The PDK used here is IHP SG13G2 with a modified .lib file: the timing, capacitance and power values were changed, while the .lef, .gds and wire RC files are unchanged. All results below are for the modified .lib, and differ from what the original PDK gives.

--- src/rtl/moore_stream_if.sv ---
// Producer-side handshake bundle for moore_stream_ctrl.
//   start        producer -> ctrl  request, accepted only while the controller is idle
//   data_in      producer -> ctrl  parallel word captured on the accepted start cycle
//   busy         ctrl -> producer  high from the cycle after accept until DONE exits
//   done         ctrl -> producer  one-cycle pulse, match_count valid
//   match_count  ctrl -> producer  number of post-bit detector samples with det_y=1
// Modports: master = producer, slave = controller.
interface moore_stream_if #(
  parameter int WIDTH = 8,
  parameter int CW    = $clog2(WIDTH + 1)
);
  logic             start;
  logic [WIDTH-1:0] data_in;
  logic             busy;
  logic             done;
  logic [CW-1:0]    match_count;

  modport master (
    output start, data_in,
    input  busy, done, match_count
  );

  modport slave (
    input  start, data_in,
    output busy, done, match_count
  );
endinterface

--- src/rtl/moore_stream_ctrl.sv ---
// moore_stream_ctrl: sequencer for a single-bit Moore sequence detector.
// Captures a parallel word on start, pulses a detector clear, shifts the word
// into the detector one bit per clock, counts how many bit-steps left the
// detector output high, then pulses done.
//
// Ports:
//   clock    in   single clock, all state updates on posedge
//   reset    in   synchronous active-high reset
//   bus      slave modport of moore_stream_if (start, data_in, busy, done, match_count)
//   det_y    in   Moore output of the controlled detector
//   det_in   out  serial bit to the detector input (0 outside SHIFT)
//   det_clr  out  one-cycle synchronous clear to the detector (CLEAR only)
//
// Build option: define STREAM_CTRL_LSB_FIRST_EN to send bit 0 first; the
// default build sends the MSB first. Timing and counts are identical.
//
// Timing (start accepted in cycle T): CLEAR at T+1, SHIFT T+2..T+WIDTH+1,
// DRAIN T+WIDTH+2, DONE T+WIDTH+3, IDLE again at T+WIDTH+4.
module moore_stream_ctrl #(
  parameter int WIDTH = 8,
  parameter int CW    = $clog2(WIDTH + 1)
) (
  input  logic                 clock,
  input  logic                 reset,
  moore_stream_if.slave        bus,
  input  logic                 det_y,
  output logic                 det_in,
  output logic                 det_clr
);

  localparam int BW = $clog2(WIDTH);
  localparam logic [BW-1:0] LAST_IDX = BW'(WIDTH - 1);

  typedef enum logic [2:0] {
    IDLE  = 3'd0,
    CLEAR = 3'd1,
    SHIFT = 3'd2,
    DRAIN = 3'd3,
    DONE  = 3'd4
  } state_t;

  state_t           state;
  logic [WIDTH-1:0] shreg;
  logic [BW-1:0]    bit_cnt;

  // Bit order is the only thing the build option changes.
  logic             out_bit;
  logic [WIDTH-1:0] shreg_next;

`ifdef STREAM_CTRL_LSB_FIRST_EN
  assign out_bit    = shreg[0];
  assign shreg_next = shreg >> 1;
`else
  assign out_bit    = shreg[WIDTH-1];
  assign shreg_next = shreg << 1;
`endif

  // det_in is a registered output, so each bit is loaded one cycle ahead:
  // CLEAR loads the first bit and every SHIFT cycle but the last loads the
  // next one. The detector sees the same bit per SHIFT cycle as if det_in
  // were decoded from the current shreg head.
  //
  // det_y sampling: the detector's response to the bit of SHIFT cycle k is
  // visible in SHIFT cycle k+1 (or DRAIN for the last bit), so the first
  // SHIFT cycle (bit_cnt == LAST_IDX) is skipped and DRAIN is included,
  // giving exactly WIDTH samples.

  // NOTE: every register here is assigned with <= so all updates see the
  // values from before the clock edge; a blocking = would let later lines
  // read already-updated state and break the one-cycle-ahead bit loading.
  always_ff @(posedge clock) begin
    if (reset) begin
      state           <= IDLE;
      shreg           <= '0;
      bit_cnt         <= '0;
      bus.match_count <= '0;
      det_in          <= 1'b0;
      det_clr         <= 1'b0;
      bus.busy        <= 1'b0;
      bus.done        <= 1'b0;
    end else begin
      // Pulse outputs default low; only the transition into CLEAR / DONE raises them.
      det_clr  <= 1'b0;
      bus.done <= 1'b0;

      case (state)
        IDLE: begin
          if (bus.start) begin
            shreg           <= bus.data_in;
            bus.match_count <= '0;
            det_clr         <= 1'b1;
            bus.busy        <= 1'b1;
            state           <= CLEAR;
          end
        end

        CLEAR: begin
          bit_cnt <= LAST_IDX;
          det_in  <= out_bit;
          shreg   <= shreg_next;
          state   <= SHIFT;
        end

        SHIFT: begin
          if (bit_cnt != LAST_IDX) begin
            bus.match_count <= bus.match_count + CW'(det_y);
          end
          if (bit_cnt == '0) begin
            det_in <= 1'b0;
            state  <= DRAIN;
          end else begin
            bit_cnt <= bit_cnt - 1'b1;
            det_in  <= out_bit;
            shreg   <= shreg_next;
          end
        end

        DRAIN: begin
          bus.match_count <= bus.match_count + CW'(det_y);
          bus.done        <= 1'b1;
          state           <= DONE;
        end

        DONE: begin
          bus.busy <= 1'b0;
          state    <= IDLE;
        end

        default: begin
          det_in   <= 1'b0;
          bus.busy <= 1'b0;
          state    <= IDLE;
        end
      endcase
    end
  end

endmodule

--- src/flat_wrapper.sv ---
// flat-port wrapper written by rule: the top's interface ports become plain ports
module moore_stream_ctrl_flat 
#(
  parameter int WIDTH = 8,
  parameter int CW    = $clog2(WIDTH + 1)
)
  (clock, reset, det_y, det_in, det_clr, bus_start, bus_data_in, bus_busy, bus_done, bus_match_count);
  moore_stream_if #(.WIDTH(WIDTH), .CW(CW)) bus_i ();
  input  logic clock;
  input  logic reset;
  input  logic det_y;
  output logic det_in;
  output logic det_clr;
  input wire logic [$bits(bus_i.start)-1:0] bus_start;
  input wire logic [$bits(bus_i.data_in)-1:0] bus_data_in;
  output wire logic [$bits(bus_i.busy)-1:0] bus_busy;
  output wire logic [$bits(bus_i.done)-1:0] bus_done;
  output wire logic [$bits(bus_i.match_count)-1:0] bus_match_count;
  assign bus_i.start = bus_start;
  assign bus_i.data_in = bus_data_in;
  assign bus_busy = bus_i.busy;
  assign bus_done = bus_i.done;
  assign bus_match_count = bus_i.match_count;
  moore_stream_ctrl #(.WIDTH(WIDTH), .CW(CW)) u_core (.clock(clock), .reset(reset), .bus(bus_i), .det_y(det_y), .det_in(det_in), .det_clr(det_clr));
endmodule
--- config.mk ---
export PLATFORM = ihp-sg13g2
export DESIGN_NAME = moore_stream_ctrl_flat
export DESIGN_NICKNAME = d
export VERILOG_FILES = /design/src/rtl/moore_stream_if.sv /design/src/rtl/moore_stream_ctrl.sv /design/src/flat_wrapper.sv
export SDC_FILE = /design/constraint.sdc
export NUM_CORES = 1
export LEC_CHECK = 0
export BUFFER_PORTS_ARGS = -buffer_cell sg13g2_buf_1
export CAP_MARGIN = 5
export CORE_MARGIN = 30
export CORE_UTILIZATION = 35
export CTS_BUF_LIST = sg13g2_buf_4
export CTS_CLUSTER_SIZE = 8
export DETAILED_ROUTE_END_ITERATION = 8
export LIB_FILES = /design/modified/sg13g2_stdcell_typ_1p20V_25C.lib
export PLACE_DENSITY_LB_ADDON = 0.3
export SLEW_MARGIN = 25
export SYNTH_ARGS = -nofsm -noshare
export SYNTH_HDL_FRONTEND = slang
export SYNTH_SLANG_ARGS = --single-unit
--- constraint.sdc ---
create_clock -name clock -period 2.2 [get_ports clock]
set_input_delay 0.22 -clock clock [delete_from_list [all_inputs] [get_ports clock]]
set_output_delay 0.22 -clock clock [all_outputs]
set_load 0.03 [all_outputs]
--- ihp-sg13g2_excerpts/config.mk ---
# Some lines of ihp-sg13g2/config.mk
# A value set with ?= is a default, which the design's own settings replace.
export DONT_USE_CELLS += \
sg13g2_lgcp_1 \
sg13g2_sighold \
sg13g2_slgcp_1 \
sg13g2_dfrbp_2
export MIN_ROUTING_LAYER    ?= Metal2
export MAX_ROUTING_LAYER    ?= Metal5
--- ihp-sg13g2_excerpts/tech.lef ---
# Some lines of ihp-sg13g2/lef/sg13g2_tech.lef
LAYER Metal1
  TYPE ROUTING ;
  DIRECTION HORIZONTAL ;
  PITCH 0.42 ;
  WIDTH 0.16 ;
END Metal1
LAYER Metal2
  TYPE ROUTING ;
  DIRECTION VERTICAL ;
  PITCH 0.48 ;
  WIDTH 0.20 ;
END Metal2
LAYER Metal3
  TYPE ROUTING ;
  DIRECTION HORIZONTAL ;
  PITCH 0.42 ;
  WIDTH 0.20 ;
END Metal3
LAYER Metal4
  TYPE ROUTING ;
  DIRECTION VERTICAL ;
  PITCH 0.48 ;
  WIDTH 0.20 ;
END Metal4
LAYER Metal5
  TYPE ROUTING ;
  DIRECTION HORIZONTAL ;
  PITCH 0.42 ;
  WIDTH 0.20 ;
END Metal5
# Some lines of ihp-sg13g2/lef/sg13g2_stdcell.lef
SITE CoreSite
  CLASS CORE ;
  SIZE 0.48 BY 3.78 ;
END CoreSite
--- ihp-sg13g2_excerpts/setRC.tcl ---
# Some lines of ihp-sg13g2/setRC.tcl
# Resistance in kohm and capacitance in pF, per um of wire. Final timing uses extracted values instead.
set_layer_rc -layer Metal2 -resistance 2.53519E-03 -capacitance 1.69121E-04
set_layer_rc -layer Metal3 -resistance 1.54329E-03 -capacitance 1.82832E-04
set_layer_rc -layer Metal4 -resistance 6.31424E-04 -capacitance 1.66454E-04
set_layer_rc -layer Metal5 -resistance 6.84051E-04 -capacitance 8.57431E-05
set_wire_rc -signal -resistance 2.07259E-03 -capacitance 1.73072E-04
set_wire_rc -clock -resistance 2.48603E-03 -capacitance 1.44812E-04
--- ihp-sg13g2_excerpts/modified/cells.lib ---
/* modified .lib (not the original values) */
/* An excerpt, not the whole library; the values are the modified ones that the flow read. Cells:
   for some kinds of gate, the type with the most instances after synthesis of the first run. Some
   cells of the worst setup path after synthesis of the first run are included. Delay tables are
   given for some arcs of that path, cut to the rows and columns near its slews and loads. Where
   several tables fit an arc's edges, the slowest sets its delay; tables that set no delay on this
   path are left out. Further tables are examples, with their first few index points only. Other
   cells, attributes and tables are omitted. */
/* /design/modified/sg13g2_stdcell_typ_1p20V_25C.lib (modified) */
library (sg13g2_stdcell_typ_1p20V_25C) {
  delay_model : table_lookup;
  capacitive_load_unit (1,pf);
  leakage_power_unit : "1pW";
  time_unit : "1ns";
  voltage_unit : "1V";
  nom_voltage : 1.2;
  power_lut_template (POWER_7x7ds1) {
    variable_1 : input_transition_time;
    variable_2 : total_output_net_capacitance;
  }
  lu_table_template (TIMING_DELAY_7x7ds1) {
    variable_1 : input_net_transition;
    variable_2 : total_output_net_capacitance;
  }
  power_lut_template (passive_POWER_7x1ds1) {
    variable_1 : input_transition_time;
  }
  cell (sg13g2_a21oi_1) {
    area : 9.072;
    cell_leakage_power : 141.951;
    pin (Y) {
      direction : "output";
      function : "!((A1*A2)+B1)";
    }
    pin (A1) {
      direction : "input";
      capacitance : 0.00295364;
    }
    pin (A2) {
      direction : "input";
      capacitance : 0.0029885;
    }
    pin (B1) {
      direction : "input";
      capacitance : 0.00282072;
    }
  }
  cell (sg13g2_a22oi_1) {
    area : 10.8486;
    pin (Y) {
      direction : "output";
      function : "!((A1*A2)+(B1*B2))";
      timing () {
        related_pin : "A1";
        timing_sense : negative_unate;
        timing_type : combinational;
        when : "(A2 * B1)";
        cell_fall (TIMING_DELAY_7x7ds1) {
          index_1 ("0.0186, 0.0966");
          index_2 ("0.001, 0.0234");
          values ( \
            "0.0431541, 0.13548", \
            "0.0738036, 0.176258" \
          );
        }
      }
    }
    pin (A1) {
      direction : "input";
      capacitance : 0.00304154;
    }
    pin (A2) {
      direction : "input";
      capacitance : 0.00303378;
    }
    pin (B1) {
      direction : "input";
      capacitance : 0.00297711;
    }
    pin (B2) {
      direction : "input";
      capacitance : 0.00295508;
    }
  }
  cell (sg13g2_and3_1) {
    area : 12.7008;
    cell_leakage_power : 202.394;
    pin (X) {
      direction : "output";
      function : "(A*B*C)";
      timing () {
        related_pin : "B";
        timing_sense : positive_unate;
        timing_type : combinational;
        cell_fall (TIMING_DELAY_7x7ds1) {
          index_1 ("0.0186, 0.0966, 0.174");
          index_2 ("0.001, 0.0234");
          values ( \
            "0.0623748, 0.117135", \
            "0.0973731, 0.153129", \
            "0.120425, 0.177801" \
          );
        }
      }
    }
    pin (A) {
      direction : "input";
      capacitance : 0.00273858;
    }
    pin (B) {
      direction : "input";
      capacitance : 0.00271556;
    }
    pin (C) {
      direction : "input";
      capacitance : 0.00272428;
    }
  }
  cell (sg13g2_buf_1) {
    area : 7.2576;
    cell_leakage_power : 170.991;
    pin (X) {
      direction : "output";
      function : "A";
    }
    pin (A) {
      direction : "input";
      capacitance : 0.00228602;
    }
  }
  cell (sg13g2_buf_4) {
    area : 14.5152;
    pin (X) {
      direction : "output";
      function : "A";
      timing () {
        related_pin : "A";
        timing_sense : positive_unate;
        timing_type : combinational;
        cell_fall (TIMING_DELAY_7x7ds1) {
          index_1 ("0.0186, 0.0966, 0.174");
          index_2 ("0.001, 0.0936, 0.156");
          values ( \
            "0.0499557, 0.101317, 0.129647", \
            "0.0798761, 0.132044, 0.1605", \
            "0.09962, 0.153457, 0.181887" \
          );
        }
      }
    }
    pin (A) {
      direction : "input";
      capacitance : 0.00373917;
    }
  }
  cell (sg13g2_dfrbpq_1) {
    area : 48.9888;
    cell_leakage_power : 576.883;
    pin (Q) {
      direction : "output";
      function : "IQ";
      timing () {
        related_pin : "CLK";
        timing_sense : non_unate;
        timing_type : rising_edge;
        cell_rise (TIMING_DELAY_7x7ds1) {
          index_1 ("0.0186, 0.0966");
          index_2 ("0.0234, 0.039");
          values ( \
            "0.152874, 0.182762", \
            "0.179194, 0.209162" \
          );
        }
      }
    }
    pin (CLK) {
      direction : "input";
      capacitance : 0.00299125;
      internal_power () {
        rise_power (passive_POWER_7x1ds1) {
          index_1 ("0.0186, 0.0966, 0.174");
          values ( \
            "0.0112677, 0.0108737, 0.0109006" \
          );
        }
      }
    }
    pin (D) {
      direction : "input";
      capacitance : 0.00153319;
    }
    pin (RESET_B) {
      direction : "input";
      capacitance : 0.00549359;
    }
    ff (IQ,IQN) {
      clear : "RESET_B'";
      clocked_on : "CLK";
      next_state : "D";
    }
  }
  cell (sg13g2_inv_1) {
    area : 5.4432;
    cell_leakage_power : 61.1131;
    pin (Y) {
      direction : "output";
      function : "!(A)";
      timing () {
        related_pin : "A";
        timing_sense : negative_unate;
        timing_type : combinational;
        cell_rise (TIMING_DELAY_7x7ds1) {
          index_1 ("0.0186, 0.0966");
          index_2 ("0.001, 0.0234, 0.039");
          values ( \
            "0.0141896, 0.0585789, 0.0884145", \
            "0.027485, 0.0878915, 0.118916" \
          );
        }
      }
    }
    pin (A) {
      direction : "input";
      capacitance : 0.00301082;
    }
  }
  cell (sg13g2_mux2_1) {
    area : 18.144;
    cell_leakage_power : 504.995;
    pin (X) {
      direction : "output";
      function : "(!S*A0)+(S*A1)";
      timing () {
        related_pin : "A0";
        timing_sense : positive_unate;
        timing_type : combinational;
        cell_rise (TIMING_DELAY_7x7ds1) {
          index_1 ("0.0186, 0.0966, 0.174");
          index_2 ("0.001, 0.0234, 0.039");
          values ( \
            "0.0832059, 0.157582, 0.204333", \
            "0.120608, 0.195335, 0.242187", \
            "0.14606, 0.221728, 0.26873" \
          );
        }
      }
    }
    pin (A0) {
      direction : "input";
      capacitance : 0.00280836;
    }
    pin (A1) {
      direction : "input";
      capacitance : 0.00291346;
    }
    pin (S) {
      direction : "input";
      capacitance : 0.00510081;
    }
  }
  cell (sg13g2_nand2b_1) {
    area : 9.072;
    cell_leakage_power : 245.66;
    pin (Y) {
      direction : "output";
      function : "!(!A_N*B)";
      timing () {
        related_pin : "A_N";
        timing_sense : positive_unate;
        timing_type : combinational;
        cell_rise (TIMING_DELAY_7x7ds1) {
          index_1 ("0.0186, 0.0966");
          index_2 ("0.001, 0.0234, 0.039");
          values ( \
            "0.0505272, 0.114036, 0.156251", \
            "0.0828779, 0.14694, 0.189337" \
          );
        }
      }
    }
    pin (A_N) {
      direction : "input";
      capacitance : 0.0019507;
    }
    pin (B) {
      direction : "input";
      capacitance : 0.00263207;
    }
  }
  cell (sg13g2_nor3_1) {
    area : 9.072;
    cell_leakage_power : 152.135;
    pin (Y) {
      direction : "output";
      function : "!(A+B+C)";
      timing () {
        related_pin : "A";
        timing_sense : negative_unate;
        timing_type : combinational;
        cell_rise (TIMING_DELAY_7x7ds1) {
          index_1 ("0.0186, 0.0966, 0.174");
          index_2 ("0.001, 0.0234, 0.039");
          values ( \
            "0.0537366, 0.192921, 0.288499", \
            "0.071638, 0.212089, 0.307966", \
            "0.0825097, 0.227278, 0.323306" \
          );
        }
      }
      internal_power () {
        related_pin : "C";
        rise_power (POWER_7x7ds1) {
          index_1 ("0.0186, 0.0966");
          index_2 ("0.001, 0.0234, 0.039");
          values ( \
            "0.00363882, 0.00403909, 0.00403121", \
            "0.00347346, 0.00377629, 0.00379477" \
          );
        }
      }
    }
    pin (A) {
      direction : "input";
      capacitance : 0.00361318;
    }
    pin (B) {
      direction : "input";
      capacitance : 0.00362671;
    }
    pin (C) {
      direction : "input";
      capacitance : 0.00347851;
    }
  }
  cell (sg13g2_o21ai_1) {
    area : 9.072;
    cell_leakage_power : 148.169;
    pin (Y) {
      direction : "output";
      function : "!((A1+A2)*B1)";
      timing () {
        related_pin : "A1";
        timing_sense : negative_unate;
        timing_type : combinational;
        cell_rise (TIMING_DELAY_7x7ds1) {
          index_1 ("0.0186, 0.0966, 0.174");
          index_2 ("0.001, 0.0234");
          values ( \
            "0.0701836, 0.234808", \
            "0.100116, 0.268834", \
            "0.119578, 0.297953" \
          );
        }
      }
      internal_power () {
        related_pin : "B1";
        rise_power (POWER_7x7ds1) {
          index_1 ("0.0186, 0.0966, 0.174");
          index_2 ("0.001, 0.0234");
          values ( \
            "0.00157079, 0.00204713", \
            "0.00142854, 0.00182821", \
            "0.00156606, 0.00169404" \
          );
        }
      }
    }
    pin (A1) {
      direction : "input";
      capacitance : 0.00407958;
    }
    pin (A2) {
      direction : "input";
      capacitance : 0.00404213;
    }
    pin (B1) {
      direction : "input";
      capacitance : 0.00388365;
    }
  }
  cell (sg13g2_or2_1) {
    area : 9.072;
    cell_leakage_power : 125.236;
    pin (X) {
      direction : "output";
      function : "(A+B)";
    }
    pin (A) {
      direction : "input";
      capacitance : 0.00251812;
    }
    pin (B) {
      direction : "input";
      capacitance : 0.00234306;
    }
  }
  cell (sg13g2_or3_1) {
    area : 12.7008;
    pin (X) {
      direction : "output";
      function : "(A+B+C)";
      timing () {
        related_pin : "A";
        timing_sense : positive_unate;
        timing_type : combinational;
        cell_rise (TIMING_DELAY_7x7ds1) {
          index_1 ("0.0186, 0.0966");
          index_2 ("0.001, 0.0234");
          values ( \
            "0.0800499, 0.163924", \
            "0.130748, 0.215111" \
          );
        }
      }
    }
    pin (A) {
      direction : "input";
      capacitance : 0.00264611;
    }
    pin (B) {
      direction : "input";
      capacitance : 0.00257818;
    }
    pin (C) {
      direction : "input";
      capacitance : 0.00245114;
    }
  }
  cell (sg13g2_or4_1) {
    area : 14.5152;
    pin (X) {
      direction : "output";
      function : "(A+B+C+D)";
      timing () {
        related_pin : "B";
        timing_sense : positive_unate;
        timing_type : combinational;
        cell_fall (TIMING_DELAY_7x7ds1) {
          index_1 ("0.0186, 0.0966");
          index_2 ("0.001, 0.0234");
          values ( \
            "0.224843, 0.33264", \
            "0.257735, 0.365727" \
          );
        }
      }
    }
    pin (A) {
      direction : "input";
      capacitance : 0.00263961;
    }
    pin (B) {
      direction : "input";
      capacitance : 0.00254709;
    }
    pin (C) {
      direction : "input";
      capacitance : 0.00251368;
    }
    pin (D) {
      direction : "input";
      capacitance : 0.00242994;
    }
  }
  cell (sg13g2_tiehi) {
    area : 7.2576;
    cell_leakage_power : 68.518;
    pin (L_HI) {
      direction : "output";
      function : "1";
    }
  }
  cell (sg13g2_xnor2_1) {
    area : 14.5152;
    cell_leakage_power : 212.296;
    pin (Y) {
      direction : "output";
      function : "!(A^B)";
      timing () {
        related_pin : "A";
        timing_sense : non_unate;
        timing_type : combinational;
        cell_rise (TIMING_DELAY_7x7ds1) {
          index_1 ("0.0186, 0.0966");
          index_2 ("0.001, 0.0234, 0.039");
          values ( \
            "0.041341, 0.141675, 0.210024", \
            "0.0622727, 0.166123, 0.234748" \
          );
        }
      }
    }
    pin (A) {
      direction : "input";
      capacitance : 0.00685858;
    }
    pin (B) {
      direction : "input";
      capacitance : 0.00620774;
    }
  }
}
(results with the modified .lib)
After elaboration in Yosys (flattened, before gate mapping)
Index checks and enable logic that the tools add are counted.

storage, ports and cells
  bits in registers = 22
  output and inout bits = 8

operators by class
  add/sub/neg operators = 2
  equal/unequal tests = 9
  multiplexer cells = 17
  bitwise operators = 2
  reduce and logical (&&, ||, !) cells = 13

operators with widths
  kind                                                   number
  one-hot mux 8 bit (3 select lines)                     1
  two-way mux 8 bit                                      2
  one-hot mux 3 bit (4 select lines)                     1
  one-hot mux 4 bit (3 select lines)                     1
  two-way mux 3 bit                                      3
  two-way mux 4 bit                                      2
  equality test 3 x 2 -> 1 bit, second input constant    2
  zero test 3 bit                                        2
  one-hot mux 3 bit (2 select lines)                     1
  AND reduction 2 bit                                    3
  AND reduction 3 bit                                    2
  nonzero test 3 bit                                     2
  OR reduction 3 bit                                     2
  adder 4 x 1 -> 4 bit                                   1
  two-way mux 1 bit                                      4
  inequality test 2 x 1 -> 1 bit, second input constant  2
  inequality test 2 bit, second input constant           2
  equality test 3 x 1 -> 1 bit, second input constant    1
  equality test 3 bit, second input constant             1
  inequality test 3 bit, second input constant           1
  one-hot mux 1 bit (3 select lines)                     1
  subtractor 3 x 1 -> 3 bit, second input constant       1
  inverter 1 bit                                         2
  one-hot mux 1 bit (2 select lines)                     1
  other kinds (2)                                        2

Longest topological paths before layout
Gate-level depths: netlist of the first run.

  depth after elaboration = 4
  mapped depth = 6
  depth with buffers taken out = 4

Worst setup path before layout of the first run
OpenSTA, ideal clock, no wires.

  kind = register to register
  start point = reg u_core.bit_cnt[0]
  end point = reg u_core.shreg[3]
  data arrival time = 788 ps
  slack = 1,332 ps
  stages on the path, launching flop included = 6
  period minus slack after synthesis = 868 ps
  cell sequence = dfrbpq_1 -> or3_1 -> a22oi_1 -> buf_4 -> or4_1 -> and3_1

on the way
  word-level cells in the longest chain between the ends = 3

ends and longest elaborated chain
  item                             line                      source
  start, declared                  moore_stream_ctrl.sv:44   logic [BW-1:0] bit_cnt;
  start signal, assigned           moore_stream_ctrl.sv:112  bit_cnt <= bit_cnt - 1'b1;
  zero test 3 bit                  moore_stream_ctrl.sv:108  if (bit_cnt == '0) begin
  inequality test 2 bit (no line)  -
  AND reduction 3 bit (no line)    -
  end signal, assigned             moore_stream_ctrl.sv:89   shreg <= bus.data_in;
  end signal, assigned             moore_stream_ctrl.sv:100  shreg <= shreg_next;
  end signal, assigned             moore_stream_ctrl.sv:114  shreg <= shreg_next;
  end, declared                    moore_stream_ctrl.sv:43   logic [WIDTH-1:0] shreg;

No other way between the ends.
A chain may end at the register's enable or synchronous reset.

Worst setup path after layout of the first run
  start point = reg u_core.state[1]
  end point = reg u_core.shreg[1]

on the way
  word-level cells in the longest chain between the ends = 3

ends and longest elaborated chain
  item                                                                   line                      source
  start, declared                                                        moore_stream_ctrl.sv:42   state_t state;
  start signal, assigned                                                 moore_stream_ctrl.sv:73   state <= IDLE;
  start signal, assigned                                                 moore_stream_ctrl.sv:93   state <= CLEAR;
  start signal, assigned                                                 moore_stream_ctrl.sv:101  state <= SHIFT;
  equality test 3 x 2 -> 1 bit, or another cell as far along             moore_stream_ctrl.sv:86   case (state)
  inequality test 2 bit (no line) or nonzero test 3 bit (tied branches)  -
  AND reduction 3 bit (no line)                                          -

Parallel ways exist; a longest one is shown, timed or not.

The excerpt's cells in the synthesized netlist of the first run
cells by type
  cell                           number  area of all instances (um^2)
  dfrbpq_1                       22      1,077.8
  nor3_1                         21      190.5
  o21ai_1                        16      145.2
  inv_1                          15      81.6
  a21oi_1                        8       72.6
  buf_1                          7       50.8
  or2_1                          5       45.4
  or3_1                          4       50.8
  and3_1                         3       38.1
  nand2b_1                       3       27.2
  mux2_1                         2       36.3
  buf_4                          2       29.0
  a22oi_1                        2       21.7
  or4_1                          1       14.5
  xnor2_1                        1       14.5
  tiehi                          1       7.3
  types not in the excerpt (13)  38      435.5
  all cells                      151     2,338.7

Worst setup path after synthesis of the first run, arc by arc
OpenSTA, ideal clock, no wires.

launch
  kind = register to register
  clock arrival at the launching flip-flop = 0.0000 ns

arcs
  cell      pins    edge in and out  input slew (ns)  fanout  load capacitance (pF)  arc delay (ns)
  dfrbpq_1  CLK->Q  rise->rise       0.0000           8       0.0256                 0.1507
  or3_1     A->X    rise->rise       0.0771           3       0.0096                 0.1506
  a22oi_1   A1->Y   rise->fall       0.0642           2       0.0059                 0.0824
  buf_4     A->X    fall->fall       0.0651           10      0.0345                 0.0865
  or4_1     B->X    fall->fall       0.0336           1       0.0027                 0.2392
  and3_1    B->X    fall->fall       0.0509           1       0.0015                 0.0782

end of the path
  data arrival time = 0.7877 ns
  data required time = 2.1192 ns
  slack = 1.3315 ns

(results with the modified .lib)
==> results of run 1 <==
==> layout make-up <==
class,instances,share of cell area (%)
Tie cell,22,5.999
Inverter,15,3.067
Clock buffer,5,2.727
Timing Repair Buffer,33,8.998
Multi-Input combinational cell,100,38.31
Clock inverter,2,0.4090
Sequential cell,22,40.49
==> synth_stat cells (3+ instances only) <==
cell type,count
or3_1,4
nor3_1,21
buf_2,3
or2_1,5
a21oi_1,8
and3_1,3
nand2_1,3
nor4_1,6
inv_1,15
o21ai_1,16
nor2b_1,4
nand2b_1,3
nor2_1,6
buf_1,7
a221oi_1,7
dfrbpq_1,22
==> state kept, by name (all words and copies together) (netlist names) <==
signal	count
u_core.bit_cnt	3
u_core.bus.busy	1
u_core.bus.done	1
u_core.bus.match_count	4
u_core.det_clr	1
u_core.det_in	1
u_core.shreg	8
u_core.state	3
==> per-stage QoR <==
stage               total power, mW  util (%)
finish                        1.027     41.34
global route                  1.075     41.34
CTS                           1.035     41.34
detailed placement           0.8719     40.04
global placement             0.8637     40.04
floorplan                    0.8273         -
==> cell families (layout without fill, tap and decap cells) <==
| logic type | Yosys count | count (layout) | share of synthesized area (%) |
|---|---|---|---|
| DFF | 22 | 22 | 46.08 |
| and+or+nand+nor | 61 | 61 | 25.14 |
| other | 1 | 22 | 0.3103 |
| muxes | 2 | 2 | 1.552 |
| AOI/OAI and AO/OA | 35 | 35 | 15.67 |
| buffers and inverters | 28 | 55 | 10.01 |
| xor gates and xnor gates | 2 | 2 | 1.241 |
==> power by group through the flow <==
stage | clock network [mW] | logic (mW) | registers (mW)
after global placement | 0 | 0.214 | 0.650
after detailed placement | 0 | 0.220 | 0.651
after floorplan | 0 | 0.172 | 0.655
after CTS | 0.168 | 0.221 | 0.645
after global routing | 0.182 | 0.244 | 0.649
final | 0.160 | 0.221 | 0.645
==> path summary, 6_finish.rpt <==
path	startpoint	to	slack, ns
max	u_core.state[1]$_SDFFE_PP0P_	u_core.shreg[1]$_SDFFE_PP0P_	0.97
min	u_core.state[0]$_SDFFE_PP0P_	u_core.state[0]$_SDFFE_PP0P_	0.20
max reg2reg	u_core.state[1]$_SDFFE_PP0P_	u_core.shreg[1]$_SDFFE_PP0P_	0.97
min reg2reg	u_core.state[0]$_SDFFE_PP0P_	u_core.state[0]$_SDFFE_PP0P_	0.20
==> layer usage <==
metal	vias up	GRT usage [%]
Metal3	15	4.468
Metal4	0	0
Metal5	-	0
Metal2	484	8.043
Metal1	627	-
==> impl_metrics.csv, run 1 <==
group,metric,value,unit
timing,clock_skew,0.002640,ns
yosys,syn_inst,151,
clock_network,root_buffer,"buf_4",
clock_network,cts.sinks,22,
worst_setup_path,arrival,1.28,ns
timing,slew_violations,0,
detailed_routing,top_layer_used,"Metal4",
floorplanning,row_count,21,
worst_setup_path,worstPathBufferInverterCount,3,
worst_setup_path,critPathMaxFanout,8,
grt,grt_pass1_wl,6854,um
timing,hold_viol,0,
timing,setup_ws,0.9678,ns
yosys,ys_top_cells_by_area,"dfrbpq_1 (46%), nor3_1 (8.1%), o21ai_1 (6.2%)",
detailed_routing,initialDrtViolationCount,46,
timing,fin_tns_setup,0,ns
yosys,ys_seq_area_share,46.08,%
layout,final.fill_count,414,
clock_network,cts_tree,"built",
worst_setup_path,critPathRequiredTime,2.25,ns
grt,track_usage,3.027,%
timing,fmax,0.8115,GHz
layout,nets,211,
yosys,synth_ff_type,"dfrbpq_1",
clock_network,hold_buffers,0,
detailed_routing,wl,4315,um
worst_setup_path,max_stage_delay,0.23,ns
floorplanning,fp.dieW,141.7,um
timing,setup_violations,0,
pwr,comb_power_share,21.6,%
pwr,power.internal,0.7800,mW
clock_network,clock_latency,0.15,ns
worst_setup_path,start_kind,"flip-flop",
detailed_routing,wl_metal3,1772,um
pwr,p_clk_share,15.6,%
yosys,syn-cell-area,0.002339,mm2
detailed_routing,routedLengthmetal2,2467,um
floorplanning,die_area,0.02009,mm2
floorplanning,core-area,0.006439,mm2
clock_network,post-cts-setup-buffers,0,
clock_network,ctsLongestPathBuffers,2,
floorplanning,ioPinCount,20,
worst_hold_path,min_path_cells,1,
worst_setup_path,cpMostUsedCell,"buf_1",
detailed_routing,drc,0,
timing,fin_crit_sh,56.01,%
detailed_routing,wl_per_cell,21.68,um
yosys,yosys_warnings,1,
timing,worstMarginPinSlew,0.2383,ns
grt,antenna_found_initial,0,
grt,grt_start_max_net_pins,9,
worst_setup_path,reg2regPathDepth,7,
yosys,synth_top_area_cell,"dfrbpq_1",
yosys,syn_area_per_cell,15.49,um2
pwr,p_leak,290.6,nW
placed_design,place_congestion,0.4830,
floorplanning,n_tap_cell,0,
status,status,"finished, final reports clean",
layout,ff_latch_area,0.001078,mm2
layout,drive_above_1_share,2.513,%
timing,drv_fanout,0,
layout,syn_to_final_growth,13.81,%
worst_setup_path,slowest_stage,"or2_1",
yosys,ys_ff_latch,22,
clock_network,clk_pin_slew,0.04,ns
clock_network,cts_resized,0,
grt,grt_pass1_vias,1136,
timing,period_minus_slack,1.232,ns
layout,final_cells,199,
job,cap_violations,0,
timing,max_slew_margin,90.50,%
pwr,swShare,23.99,%
pwr,pwr-share-seq,62.9,%
detailed_routing,drtAntennaViolNets,0,
detailed_routing,vias_per_cell,5.658,
floorplanning,die_y,141.7,um
yosys,synth_top_cell_area_share,46.08,%
layout,multi_input_area,0.001020,mm2
timing,hold-worst-slack,0.2043,ns
clock_network,cts_max_level,2,
worst_setup_path,crit_type,"flip-flop to flip-flop",
grt,grt_overflow_total,0,
layout,insertedDiodeCount,0,
pwr,switchingPower,0.2462,mW
pwr,peakVddDrop,3.141,mV
detailed_routing,wl_metal4,75,um
worst_hold_path,hold_path_class,"flip-flop to flip-flop",
floorplanning,start_util,36.32,%
placed_design,dp_hpwl,3516,um
layout,postLayoutCellArea,0.002662,mm2
placed_design,dp.cells,192,
placed_design,placed_area,0.002578,mm2
detailed_routing,drt-pass1-iter-count,4,
pwr,p_per_area,385.7,mW/mm2
worst_setup_path,crit_chain,"buf_1 -> buf_1 -> nor2b_1 -> a22oi_1 -> buf_1 -> or2_1 -> a221oi_1",
timing,rsz0062_at_grt,"false",
detailed_routing,vias,1126,
clock_network,numCtsBuffers,5,
worst_setup_path,endpoint_kind,"flip-flop",
worst_setup_path,crit_family,"buffers and inverters",
layout,final_cell_mix,"buf_1 (33), dfrbpq_1 (22), tiehi (22)",
placed_design,io_buffers,19,
placed_design,pre_cts_ws,0.9680,ns
layout,final_common_cell,"buf_1",
yosys,ys_types,29,
worst_setup_path,cp_num_cells,7,
No activity file was read; power rests on OpenSTA's default activity.
==> inputs of run 2 (changes only) <==
ABC_AREA = 1   (was default)
clock period = 1 ns   (was 2.2 ns; I/O delays follow)
(results with the modified .lib)
==> run 2 against run 1 <==
Against the previous run:
- die area rose by 0.58%
- combinational power rose to 2.9 times the previous value
- worst setup slack worse by 0.76 ns
- highest routed layer unchanged
- first-iteration DRC count down 24%
- maximum frequency rose by 56%
- sequential share of layout area fell by 0.36 points
- synthesized area grew 1.0%
- global-route usage fell by 0.22 points
- cell area rose by 0.89%
- critical path depth rose by 2
- register-to-register slack worse by 0.76 ns
==> impl_metrics.csv, run 2 <==
group,metric,value,unit
status,status,"finished, final reports clean",
pwr,p_per_area,926.8,mW/mm2
layout,insertedDiodeCount,0,
timing,fmax,1.269,GHz
floorplanning,die_area,0.02021,mm2
pwr,finalPower,2.489,mW
yosys,synth_ff_type,"dfrbpq_1",
layout,nets,225,
clock_network,hold_buffers,0,
layout,final_cells,213,
placed_design,dp.cells,206,
clock_network,root_buffer,"buf_4",
yosys,syn-cell-area,0.002362,mm2
detailed_routing,wl_per_cell,18.03,um
timing,setup_violations,0,
floorplanning,start_util,36.47,%
clock_network,clk_pin_slew,0.04,ns
timing,fin_crit_sh,78.77,%
yosys,synth_top_cell_area_share,45.62,%
timing,setup_ws,0.2123,ns
worst_setup_path,arrival,0.86,ns
yosys,synth_top_area_cell,"dfrbpq_1",
worst_setup_path,critPathMaxFanout,8,
worst_setup_path,crit_type,"flip-flop to flip-flop",
placed_design,place_congestion,0.4845,
yosys,synth_commonest_cells,"nor2_1 (41), inv_1 (23), dfrbpq_1 (22)",
layout,postLayoutCellArea,0.002685,mm2
clock_network,cts_max_level,2,
grt,grt_pass1_vias,1023,
grt,grt_pass1_wl,6156,um
timing,drv_fanout,0,
floorplanning,n_tap_cell,0,
detailed_routing,vias_per_cell,4.732,
grt,track_usage,2.806,%
grt,antenna_found_initial,0,
detailed_routing,wl,3840,um
placed_design,dp_hpwl,3063,um
detailed_routing,wl_metal4,47,um
clock_network,clock_latency,0.15,ns
clock_network,cts_tree,"built",
grt,grt_start_max_net_pins,9,
layout,drive_above_1_share,14.55,%
timing,rsz0062_at_grt,"false",
timing,period_minus_slack,0.7877,ns
clock_network,post-cts-setup-buffers,0,
clock_network,cts_resized,0,
clock_network,ctsLongestPathBuffers,2,
yosys,ys_seq_area_share,45.62,%
timing,clock_skew,0.004800,ns
clock_network,numCtsBuffers,5,
timing,hold-worst-slack,0.1247,ns
timing,max_slew_margin,91.13,%
yosys,ys_types,21,
placed_design,pre_cts_ws,0.2188,ns
timing,worstMarginPinSlew,0.2225,ns
detailed_routing,vias,1008,
yosys,ys_top_cells_by_area,"dfrbpq_1 (46%), nor2_1 (13%), nor2b_1 (6.9%)",
floorplanning,row_count,21,
yosys,syn_area_per_cell,14.23,um2
detailed_routing,routedLengthmetal2,2183,um
layout,largest_register_ffs,8,
floorplanning,core-area,0.006477,mm2
floorplanning,die_y,142.2,um
layout,final.fill_count,434,
worst_hold_path,hold_path_class,"input port to flip-flop",
timing,slew_violations,0,
placed_design,placed_area,0.002602,mm2
layout,syn_to_final_growth,13.67,%
floorplanning,ioPinCount,20,
detailed_routing,drc,0,
detailed_routing,wl_metal3,1609,um
layout,top_regs,"u_core.shreg (8), u_core.bus.match_count (4)",
pwr,p_leak,288.2,nW
timing,fin_tns_setup,0,ns
placed_design,io_buffers,19,
detailed_routing,drtAntennaViolNets,0,
layout,top_register,"u_core.shreg",
grt,grt_overflow_total,0,
layout,fin_util,41.46,%
worst_setup_path,critPathRequiredTime,1.07,ns
detailed_routing,drt-pass1-iter-count,4,
timing,hold_viol,0,
yosys,ys_ff_latch,22,
worst_setup_path,endpoint_kind,"flip-flop",
yosys,syn_inst,166,
pwr,peakVddDrop,6.257,mV
layout,final_cell_mix,"nor2_1 (41), inv_1 (25), buf_1 (22), dfrbpq_1 (22), tiehi (22)",
yosys,yosys_warnings,1,
detailed_routing,initialDrtViolationCount,35,
clock_network,cts.sinks,22,
yosys,yosysMostFrequentCell,"nor2_1",
floorplanning,fp.dieW,142.2,um
worst_setup_path,start_kind,"flip-flop",
layout,final_common_cell,"nor2_1",
job,cap_violations,0,
run 2: layer usage:
layer	vias to the layer above	GRT usage, %	share of wire (%)
Metal5	-	0	0
Metal4	0	0	1.2
Metal3	8	4.224	42
Metal2	394	7.359	57
Metal1	606	-	-
run 2: kinds of logic after synthesis:
kind of cell           count (synthesis)  synth area share [%]
DFF                                   22                 45.62
AOI/OAI and AO/OA                      5                 2.151
other                                  1                0.3072
buffers and inverters                 30                 9.754
and+or+nand+nor                      108                 42.17
run 2: worst paths after layout:
check        slack, ns                                      to                          from  cells past startpoint
min               0.12  u_core.bus.match_count[0]$_SDFFE_PP0P_                         det_y                      3
max               0.21            u_core.shreg[3]$_SDFFE_PP0P_  u_core.state[2]$_SDFFE_PP0P_                      9
max reg2reg       0.21            u_core.shreg[3]$_SDFFE_PP0P_  u_core.state[2]$_SDFFE_PP0P_                      9
min reg2reg       0.21            u_core.bus.busy$_SDFFE_PP0P_  u_core.bus.busy$_SDFFE_PP0P_                      2
run 2: layout make-up:
| class | instances | area [um2] | share of cell area (%) |
|---|---|---|---|
| sequential | 22 | 1078 | 40.14 |
| multi-input combinational | 113 | 1047 | 38.99 |
| timing repair buffer | 24 | 177.8 | 6.622 |
| tie | 22 | 159.7 | 5.946 |
| inverter | 25 | 139.7 | 5.203 |
| clock buffer | 5 | 72.58 | 2.703 |
| clock inverter | 2 | 10.89 | 0.4054 |
run 2: power by group:
part	switching, mW	internal (mW)	total (mW)
logic	0.405	0.236	0.641
clock network	0.207	0.153	0.360
registers	0.0675	1.42	1.49
total	0.680	1.81	2.49
run 2: worst max-delay path: stages, from the launching register on:
cell and delay (ns):
dfrbpq_1 0.18, nor2_2 0.08, nor2_2 0.06, nor2_2 0.09, buf_1 0.10, nor2b_1 0.03, nor2_1 0.04, inv_1 0.02
nor2_1 0.06, nor3_2 0.03
